--- config.mk ---
export PLATFORM = ihp-sg13g2
export DESIGN_NAME = vga_scaled_timing_ctrl
export DESIGN_NICKNAME = d
export VERILOG_FILES = /design/src/rtl/vga_scaled_timing_ctrl.sv
export SDC_FILE = /design/constraint.sdc
export NUM_CORES = 1
export LEC_CHECK = 0
export BUFFER_PORTS_ARGS = -buffer_cell sg13g2_buf_2
export CORE_UTILIZATION = 25
export DETAILED_ROUTE_END_ITERATION = 6
export PLACE_DENSITY = 0.47
export SETUP_SLACK_MARGIN = 0.1
export SYNTH_ARGS = -nofsm -noshare
export SYNTH_HDL_FRONTEND = slang
export SYNTH_SLANG_ARGS = --single-unit
--- constraint.sdc ---
create_clock -name CLK_I -period 2.7 [get_ports CLK_I]
set_input_delay 0.54 -clock CLK_I [delete_from_list [all_inputs] [get_ports CLK_I]]
set_output_delay 0.54 -clock CLK_I [all_outputs]
set_load 0.02 [all_outputs]
--- src/rtl/vga_scaled_timing_ctrl.sv ---
// VGA timing generator with 2^SCALE_SHIFT pixel replication over a reduced-resolution frame buffer.
// Sync/DE/colour are delayed RD_LATENCY+1 clocks behind the frame-buffer read address.
module vga_scaled_timing_ctrl #(
    parameter int unsigned H_ACTIVE    = 640,
    parameter int unsigned H_FP        = 16,
    parameter int unsigned H_SYNC      = 96,
    parameter int unsigned H_BP        = 48,
    parameter int unsigned V_ACTIVE    = 480,
    parameter int unsigned V_FP        = 10,
    parameter int unsigned V_SYNC      = 2,
    parameter int unsigned V_BP        = 33,
    parameter int unsigned HSYNC_POL   = 0,
    parameter int unsigned VSYNC_POL   = 0,
    parameter int unsigned SCALE_SHIFT = 1,
    parameter int unsigned COLOR_W     = 4,
    parameter int unsigned ADDR_W      = 17,
    parameter int unsigned RD_LATENCY  = 1
) (
    input  logic                 CLK_I,
    input  logic                 RST_I,
    input  logic                 ENABLE_I,
    input  logic [3*COLOR_W-1:0] VIDEO_PXL_I,
    output logic [ADDR_W-1:0]    ADDRESS_O,
    output logic                 RD_EN_O,
    output logic [COLOR_W-1:0]   RED_O,
    output logic [COLOR_W-1:0]   GREEN_O,
    output logic [COLOR_W-1:0]   BLUE_O,
    output logic                 HSYNC_O,
    output logic                 VSYNC_O,
    output logic                 VIDEO_EN_O,
    output logic                 FRAME_START_O,
    output logic                 BUSY_O
);
    localparam int unsigned H_TOT = H_ACTIVE + H_FP + H_SYNC + H_BP;
    localparam int unsigned V_TOT = V_ACTIVE + V_FP + V_SYNC + V_BP;
    localparam int unsigned HW    = $clog2(H_TOT);
    localparam int unsigned VW    = $clog2(V_TOT);
    localparam int unsigned REP_W = (SCALE_SHIFT > 0) ? SCALE_SHIFT : 1;

    localparam logic [HW-1:0] H_LAST     = HW'(H_TOT - 1);
    localparam logic [HW-1:0] H_ACT      = HW'(H_ACTIVE);
    localparam logic [HW-1:0] H_ACT_LAST = HW'(H_ACTIVE - 1);
    localparam logic [HW-1:0] HS_BEG     = HW'(H_ACTIVE + H_FP);
    localparam logic [HW-1:0] HS_LAST    = HW'(H_ACTIVE + H_FP + H_SYNC - 1);
    localparam logic [VW-1:0] V_LAST     = VW'(V_TOT - 1);
    localparam logic [VW-1:0] V_ACT      = VW'(V_ACTIVE);
    localparam logic [VW-1:0] VS_BEG     = VW'(V_ACTIVE + V_FP);
    localparam logic [VW-1:0] VS_LAST    = VW'(V_ACTIVE + V_FP + V_SYNC - 1);

    localparam logic [REP_W-1:0]  REP_LAST  = REP_W'((1 << SCALE_SHIFT) - 1);
    localparam logic [ADDR_W-1:0] LINE_STEP = ADDR_W'(H_ACTIVE >> SCALE_SHIFT);
    localparam logic              HS_ON     = 1'(HSYNC_POL);
    localparam logic              VS_ON     = 1'(VSYNC_POL);
    localparam logic [3:0]        PIPE_IDLE = {~HS_ON, ~VS_ON, 2'b00};

    typedef enum logic [1:0] {IDLE, RUN, STOP} state_t;

    state_t                state, state_next;
    logic                  enable_q;
    logic [HW-1:0]         h_cnt, h_next;
    logic [VW-1:0]         v_cnt, v_next;
    logic [REP_W-1:0]      px_rep, px_rep_next, ln_rep, ln_rep_next;
    logic [ADDR_W-1:0]     col, col_next, line_base, line_base_next, addr_next;
    logic                  h_end, frame_end, active;
    logic                  hs0, vs0, fs0;
    logic [3:0]            pipe [RD_LATENCY];
    logic [3*COLOR_W-1:0]  rgb;

    assign h_end     = (h_cnt == H_LAST);
    assign frame_end = h_end && (v_cnt == V_LAST);
    assign active    = (state != IDLE) && (h_cnt < H_ACT) && (v_cnt < V_ACT);
    assign RD_EN_O   = active;
    assign BUSY_O    = (state != IDLE);

    // Sampled through reset too, so a level held high across reset never looks like a rising edge.
    always_ff @(posedge CLK_I) begin
        enable_q <= ENABLE_I;
    end

    always_ff @(posedge CLK_I) begin
        if (RST_I) state <= IDLE;
        else       state <= state_next;
    end

    // Dropping ENABLE_I on the very last clock of a frame goes straight to IDLE.
    always_comb begin
        state_next = state;
        case (state)
            IDLE:    if (ENABLE_I && !enable_q) state_next = RUN;
            RUN:     if (!ENABLE_I) state_next = frame_end ? IDLE : STOP;
            STOP: begin
                if (ENABLE_I)       state_next = RUN;
                else if (frame_end) state_next = IDLE;
            end
            default: state_next = IDLE;
        endcase
    end

    always_comb begin
        h_next         = '0;
        v_next         = '0;
        px_rep_next    = '0;
        ln_rep_next    = '0;
        col_next       = '0;
        line_base_next = '0;
        addr_next      = '0;
        if (state != IDLE && state_next != IDLE) begin
            h_next         = h_end ? '0 : h_cnt + 1'b1;
            v_next         = !h_end ? v_cnt : ((v_cnt == V_LAST) ? '0 : v_cnt + 1'b1);
            px_rep_next    = px_rep;
            ln_rep_next    = ln_rep;
            col_next       = col;
            line_base_next = line_base;
            addr_next      = ADDRESS_O;
            if (active) begin
                if (h_cnt == H_ACT_LAST) begin
                    px_rep_next = '0;
                    col_next    = '0;
                    ln_rep_next = ln_rep + 1'b1;
                    if (ln_rep == REP_LAST) begin
                        ln_rep_next    = '0;
                        line_base_next = line_base + LINE_STEP;
                    end
                end else if (px_rep == REP_LAST) begin
                    px_rep_next = '0;
                    col_next    = col + 1'b1;
                end else begin
                    px_rep_next = px_rep + 1'b1;
                end
            end
            if (frame_end) begin
                line_base_next = '0;
                ln_rep_next    = '0;
            end
            // Address is precomputed one clock ahead so it lines up with the combinational RD_EN_O.
            if (h_next < H_ACT && v_next < V_ACT) addr_next = line_base_next + col_next;
        end
    end

    always_ff @(posedge CLK_I) begin
        if (RST_I) begin
            h_cnt     <= '0;
            v_cnt     <= '0;
            px_rep    <= '0;
            ln_rep    <= '0;
            col       <= '0;
            line_base <= '0;
            ADDRESS_O <= '0;
        end else begin
            h_cnt     <= h_next;
            v_cnt     <= v_next;
            px_rep    <= px_rep_next;
            ln_rep    <= ln_rep_next;
            col       <= col_next;
            line_base <= line_base_next;
            ADDRESS_O <= addr_next;
        end
    end

    always_comb begin
        hs0 = ~HS_ON;
        vs0 = ~VS_ON;
        if (state != IDLE && h_cnt >= HS_BEG && h_cnt <= HS_LAST) hs0 = HS_ON;
        if (state != IDLE && v_cnt >= VS_BEG && v_cnt <= VS_LAST) vs0 = VS_ON;
        fs0 = active && (h_cnt == '0) && (v_cnt == '0);
    end

    always_ff @(posedge CLK_I) begin
        if (RST_I) begin
            for (int unsigned i = 0; i < RD_LATENCY; i++) pipe[i] <= PIPE_IDLE;
            {HSYNC_O, VSYNC_O, VIDEO_EN_O, FRAME_START_O} <= PIPE_IDLE;
            rgb <= '0;
        end else begin
            pipe[0] <= {hs0, vs0, active, fs0};
            for (int unsigned i = 1; i < RD_LATENCY; i++) pipe[i] <= pipe[i-1];
            {HSYNC_O, VSYNC_O, VIDEO_EN_O, FRAME_START_O} <= pipe[RD_LATENCY-1];
            rgb <= pipe[RD_LATENCY-1][1] ? VIDEO_PXL_I : '0;
        end
    end

    assign {RED_O, GREEN_O, BLUE_O} = rgb;

endmodule

==> impl_metrics.csv, run 1 <==
group,metric,value,unit
finish,diodes,0,
critical_path,worstPathArrival,2.63,ns
pwr,switching_power,0.0005029,W
routing,ant_nets,0,
pwr,comb_power_share,2.3,%
min_path,whs_path_depth,1,
die,design.portCount,50,
timing,worst_pin_slew,0.5526,ns
clock_network,cts_tree,"done",
global_route,grt_max_degree,17,
pwr,power.density,258.1,nW/um^2
routing,drc_errors,0,
synthesis,synthCells,696,
clock_network,clock_sinks,96,
min_path,hold_path_class,"reg -> reg",
finish,drive_above_1_share,14.88,%
synthesis,synth_top_area_share,43.50,%
routing,wl,21640,microns
finish,fin_cells,907,
pwr,seq_power_share,57.7,%
clock_network,clkLatencyLatePin,0.30,ns
timing,rsz0062_at_grt,"false",
routing,firstDrtPassIters,4,
pwr,peakVddDrop,3.304,mV
synthesis,synth_area_per_cell,15.53,sq um
status,violations,"max-fanout violations",
routing,viasPerCell,5.552,
critical_path,r2r_end,"ADDRESS_O[16]$_SDFFE_PP0P_",
clock_network,clk_pin_slew_worst_paths,0.03,ns
placed_design,io_buffers,49,
timing,fmax,408.9,MHz
critical_path,cp-start-kind,"flip-flop",
timing,drv_fanout,1,
pwr,p_sw_share,15.05,%
timing,fin_tns_setup,0,ns
routing,avgRoutedWirePerCell,23.85,microns
die,core,42330,sq um
timing,finClkSkew,0.009165,ns
die,fp.dieArea,59030,sq um
synthesis,synth-main-ff-cell,"dfrbpq_1",
timing,setup_viol,0,
timing,finalHoldViolations,0,
routing,drtIter0Drc,255,
die,fp.dieW,243.0,microns
synthesis,netlist_area,10810,sq um
global_route,grt_pass1_wl,32860,microns
synthesis,ys_warn_count,1,
min_path,hold_start,"pipe[0][0]$_SDFF_PP0_",
critical_path,required,2.89,ns
clock_network,numCtsBuffers,17,
finish,nets,924,
pwr,finalPower,0.003342,W
global_route,antenna_found_initial,0,
finish,layout_common_cells,"96 x tiehi, 92 x nor2_1, 85 x dfrbpq_1",
min_path,worst_hold_path.endpoint,"FRAME_START_O$_SDFF_PP0_",
synthesis,yosys.area.top_type,"dfrbpq_1",
die,initial_core_util,25.54,%
critical_path,r2r_start,"v_cnt[8]$_SDFF_PP0_",
global_route,grt_pass1_vias,5040,
timing,min_period_over_period,90.57,%
die,taps,0,
timing,drv_slew,0,
run,drv_cap,0,
finish,syn2layout_area_growth,19.79,%
placed_design,place_hpwl,16740,microns
critical_path,endpoint_kind,"flip-flop",
synthesis,synth.distinct_cells,40,
critical_path,reg2reg_depth,17,
critical_path,crit_type,"reg -> reg",
synthesis,ys_ff_latch,96,
clock_network,htree_levels,4,
synthesis,ys_top_cells_by_area,"dfrbpq_1 43%, nor2_1 6.3%, xnor2_1 6.2%",
die,rows,54,
status,status,"finished with violations",
pwr,clockPowerShare,40.0,%
pwr,leakage,1877,nW
routing,via_count,5036,
pwr,internal_power,0.002838,W
placed_design,place_congestion,0.4398,
global_route,gr-total-overflow,0,
clock_network,root_buffer,"buf_8",
synthesis,ys_seq_area_share,43.50,%
timing,worst_slew_margin_rel,77.96,%
critical_path,r2r_setup_slack,0.25,ns
clock_network,cts_buffer_depth,2,
critical_path,crit_fanout,6,
finish,final_common_cell,"tiehi",
timing,period_needed,2.445,ns
die,die_h,243.0,microns
global_route,grtUsageTotal,4.900,%
placed_design,dp.cells,851,
power by group through the flow:
stage | Clock (W) | Combinational [W] | Sequential (W)
after global placement | 0 | 0.0000733 | 0.00195
after detailed placement | 0 | 0.0000732 | 0.00195
final | 0.00134 | 0.0000769 | 0.00193
after floorplan | 0 | 0.0000464 | 0.00195
after CTS | 0.00137 | 0.0000736 | 0.00193
after global routing | 0.00143 | 0.0000880 | 0.00193
synthesized netlist by cell type, types with 3 or more instances:
master and number:
buf_1 19, a21oi_2 4, buf_4 15, nand2b_1 3, a221oi_1 8, nor2_1 94
nor4_1 9, and3_1 4, nand2_1 57, mux2_1 4, nand3_1 28, and2_1 45
nand2_2 5, a21oi_1 29, nor3_2 3, or2_1 15, nand4_1 25, xor2_1 20
a21o_1 9, xnor2_1 46, inv_1 24, nor2b_1 9, o21ai_1 31, nand3b_1 12
nor4_2 5, or3_1 3, and4_1 6, buf_2 8, nor3_1 26, nor2_2 3
dfrbpq_1 96, a22oi_1 10, or4_1 5, buf_8 10
what timing repair did:
action,in CTS,in global routing
endpoints found under the setup margin,2,9
pin swaps,2,30
resized for setup,0,35
hold buffers,0,0
setup buffers,2,37
final cells by class:
type                    count  area (sq um)
clock buffers              17         749.3
fillers                  2900         29380
inverters                  25         150.6
multi-input cells         522          5334
flip-flops and latches     96          4723
tie cells                  96         696.7
repair buffers            151          1297
worst max-delay path by stage:
stage | from | to | slack [ns] | depth (start not counted)
floorplan | h_cnt[0]$_SDFF_PP0_ | ADDRESS_O[15]$_SDFFE_PP0P_ | 0.44 | 19
global placement | h_cnt[7]$_SDFF_PP0_ | ADDRESS_O[15]$_SDFFE_PP0P_ | 0.14 | 15
detailed placement | h_cnt[7]$_SDFF_PP0_ | ADDRESS_O[9]$_SDFFE_PP0P_ | 0.11 | 16
CTS | v_cnt[5]$_SDFF_PP0_ | ADDRESS_O[9]$_SDFFE_PP0P_ | 0.10 | 16
global route | h_cnt[5]$_SDFF_PP0_ | ADDRESS_O[15]$_SDFFE_PP0P_ | 0.04 | 15
finish | v_cnt[8]$_SDFF_PP0_ | ADDRESS_O[16]$_SDFFE_PP0P_ | 0.25 | 17
per-stage QoR:
step	hold slack (ns)	setup slack [ns]	utilization, %	cell area [sq um]
after global placement	0.2559	0.1354	27.80	11770
after global routing	0.2736	0.03680	30.60	12950
final	0.2605	0.2546	30.60	12950
after detailed placement	0.2549	0.1146	27.80	11770
after CTS	0.2633	0.1014	29.61	12530
after floorplan	0.2464	0.4413	-	11500
cells by family after synthesis:
| kind of cell | after synthesis | synth area share, % |
|---|---|---|
| multiplexers | 5 | 0.8559 |
| AO/OA/AOI/OAI | 91 | 8.706 |
| flip-flops | 96 | 43.50 |
| AND/OR/NAND/NOR | 360 | 30.49 |
| XOR/XNOR | 66 | 8.861 |
| buffers and inverters | 77 | 7.518 |
| other | 1 | 0.06713 |
critical path, cell delays in order, from the launching register on:
cell,delay (ns)
dfrbpq_2,0.21
nand4_1,0.10
buf_1,0.11
nand4_1,0.12
buf_2,0.12
nor4_2,0.18
xor2_1,0.25
a22oi_1,0.10
or3_1,0.23
buf_1,0.09
nand4_1,0.05
and3_1,0.16
nand3b_1,0.10
buf_4,0.10
nor3_2,0.07
nor3_2,0.06
or4_1,0.20
and3_1,0.07
registers in the layout (all words and copies together), names as in the netlist, 2 cells and up:
register / flops
state: 2
col: 17
pipe: 4
h_cnt: 10
line_base: 17
rgb: 12
ADDRESS_O: 17
v_cnt: 10
metal layers:
layer	vias to the layer above	wire, microns	global-route usage [%]
Metal2	2225	11160	11.25
Metal5	-	0	0
Metal4	0	428	0.04444
Metal3	54	10050	8.533
Metal1	2757	-	-
Note: power is estimated with default switching activity, not from simulation.
==> inputs of run 2 (changes only) <==
--- a/config.mk
+++ b/config.mk
@@ -8,7 +8,6 @@
 export BUFFER_PORTS_ARGS = -buffer_cell sg13g2_buf_2
 export CORE_UTILIZATION = 25
 export DETAILED_ROUTE_END_ITERATION = 6
-export PLACE_DENSITY = 0.47
 export SETUP_SLACK_MARGIN = 0.1
 export SYNTH_ARGS = -nofsm -noshare
 export SYNTH_HDL_FRONTEND = slang
==> impl_metrics.csv, run 2 (synthesis gave the netlist of run 1 again) <==
group,metric,value,unit
finish,reg_top3,"ADDRESS_O: 17 flops, col: 17 flops, line_base: 17 flops",
finish,syn2layout_area_growth,17.77,%
timing,period_needed,2.530,ns
finish,diodes,0,
critical_path,reg2reg_depth,16,
die,design.portCount,50,
critical_path,worstPathArrival,2.70,ns
clock_network,cts_tree,"done",
routing,drtIter0Drc,212,
routing,firstDrtPassIters,4,
global_route,gr-total-overflow,0,
clock_network,clk_pin_slew_worst_paths,0.03,ns
global_route,grt_pass1_vias,4828,
timing,finClkSkew,0.009871,ns
routing,avgRoutedWirePerCell,23.00,microns
finish,nets,906,
min_path,hold_path_class,"reg -> reg",
pwr,peakVddDrop,4.645,mV
critical_path,r2r_end,"ADDRESS_O[15]$_SDFFE_PP0P_",
clock_network,clkLatencyLatePin,0.30,ns
status,violations,"max-fanout violations",
clock_network,htree_levels,4,
critical_path,r2r_setup_slack,0.17,ns
die,initial_core_util,25.54,%
critical_path,cp-start-kind,"flip-flop",
timing,worst_pin_slew,0.3112,ns
global_route,antenna_found_initial,0,
timing,worst_slew_margin_rel,87.59,%
critical_path,crit_fanout,7,
pwr,finalPower,0.003319,W
routing,wl,20450,microns
timing,drv_slew,0,
critical_path,r2r_start,"v_cnt[8]$_SDFF_PP0_",
min_path,worst_hold_path.endpoint,"FRAME_START_O$_SDFF_PP0_",
routing,via_count,5111,
global_route,grt_max_degree,17,
clock_network,clock_sinks,96,
pwr,leakage,1902,nW
finish,layout_common_cells,"96 x tiehi, 95 x dfrbpq_1, 93 x nor2_1",
global_route,grtUsageTotal,4.508,%
clock_network,cts_hold_buf,0,
timing,finalHoldViolations,0,
finish,drive_above_1_share,12.71,%
min_path,whs_path_depth,1,
global_route,grt_pass1_wl,30870,microns
status,status,"finished with violations",
clock_network,numCtsBuffers,17,
placed_design,place_congestion,0.4705,
timing,min_period_over_period,93.70,%
finish,final_common_cell,"tiehi",
run,drv_cap,0,
die,fp.dieArea,59030,sq um
min_path,hold_start,"pipe[0][0]$_SDFF_PP0_",
placed_design,io_buffers,49,
die,rows,54,
pwr,power.density,260.6,nW/um^2
timing,fmax,395.3,MHz
die,taps,0,
routing,viasPerCell,5.749,
clock_network,root_buffer,"buf_8",
critical_path,crit_type,"reg -> reg",
routing,ant_nets,0,
timing,fin_tns_setup,0,ns
critical_path,required,2.87,ns
critical_path,endpoint_kind,"flip-flop",
timing,setup_viol,0,
timing,rsz0062_at_grt,"true",
timing,drv_fanout,1,
critical_path,crit_start,"v_cnt[8]$_SDFF_PP0_",
clock_network,cts_buffer_depth,2,
placed_design,place_hpwl,15410,microns
die,core,42330,sq um
die,die_h,243.0,microns
routing,drc_errors,0,
die,fp.dieW,243.0,microns
==> run 2: cell count changes in the layout (fill, tap and decap cells not counted), sizes merged <==
| cell | before | now |
|---|---|---|
| buf | 168 | 150 |
==> run 2: timing repair <==
item | in CTS | in global routing
setup buffers | 0 | 42
resized for setup | 0 | 11
endpoints found under the setup margin | 0 | 9
==> run 2: area by class of cell <==
class,count,area [sq um]
Timing Repair Buffer,133,1105
Multi-Input combinational cell,522,5329
Clock buffer,17,749.3
Fill cell,2839,29590
Inverter,25,148.8
Sequential cell,96,4705
Tie cell,96,696.7
==> run 2: routing by layer <==
metal | routed length (microns) | track usage (%) | vias up
Metal5 | 0 | 0 | -
Metal4 | 947 | 0.04444 | 0
Metal2 | 10370 | 10.81 | 2238
Metal3 | 9129 | 7.490 | 156
Metal1 | - | - | 2717
==> run 2: stage by stage <==
| step | utilization, % | cells | instance area, sq um | hold WS (ns) | setup slack, ns |
|---|---|---|---|---|---|
| after floorplan | - | 791 | 11500 | 0.2464 | 0.4413 |
| after global placement | 27.40 | 830 | 11600 | 0.2574 | 0.1739 |
| after detailed placement | 27.40 | 830 | 11600 | 0.2616 | 0.1518 |
| after CTS | 29.18 | 847 | 12350 | 0.2694 | 0.1358 |
| after global routing | 30.08 | 889 | 12730 | 0.2771 | 0.03951 |
| final | 30.08 | 889 | 12730 | 0.2659 | 0.1702 |
==> run 2: where the power goes <==
| part | internal, W | total, W | switching [W] |
|---|---|---|---|
| logic | 0.0000205 | 0.0000719 | 0.0000513 |
| registers | 0.00193 | 0.00193 | 0.00000224 |
| clock network | 0.000887 | 0.00132 | 0.000430 |
==> run 2: worst max-delay path by stage <==
stage / endpoint / slack [ns] / cells after the start
2_1_floorplan: ADDRESS_O[15]$_SDFFE_PP0P_ / 0.44 / 19
3_3_place_gp: ADDRESS_O[14]$_SDFFE_PP0P_ / 0.17 / 16
3_5_place_dp: ADDRESS_O[9]$_SDFFE_PP0P_ / 0.15 / 16
4_1_cts: ADDRESS_O[9]$_SDFFE_PP0P_ / 0.14 / 16
5_1_grt: ADDRESS_O[16]$_SDFFE_PP0P_ / 0.04 / 18
6_report: ADDRESS_O[15]$_SDFFE_PP0P_ / 0.17 / 16
==> run 2: worst max-delay path: stages (launching register included) <==
cell      delay, ns
dfrbpq_1       0.25
nand4_1        0.26
nand4_1        0.11
buf_2          0.17
buf_1          0.13
nor3_2         0.05
o21ai_1        0.19
xnor2_1        0.24
a21oi_2        0.07
a21o_1         0.14
a22oi_1        0.15
nand3b_1       0.12
buf_4          0.10
a21oi_2        0.06
nor3_2         0.13
mux2_1         0.19
o21ai_1        0.04
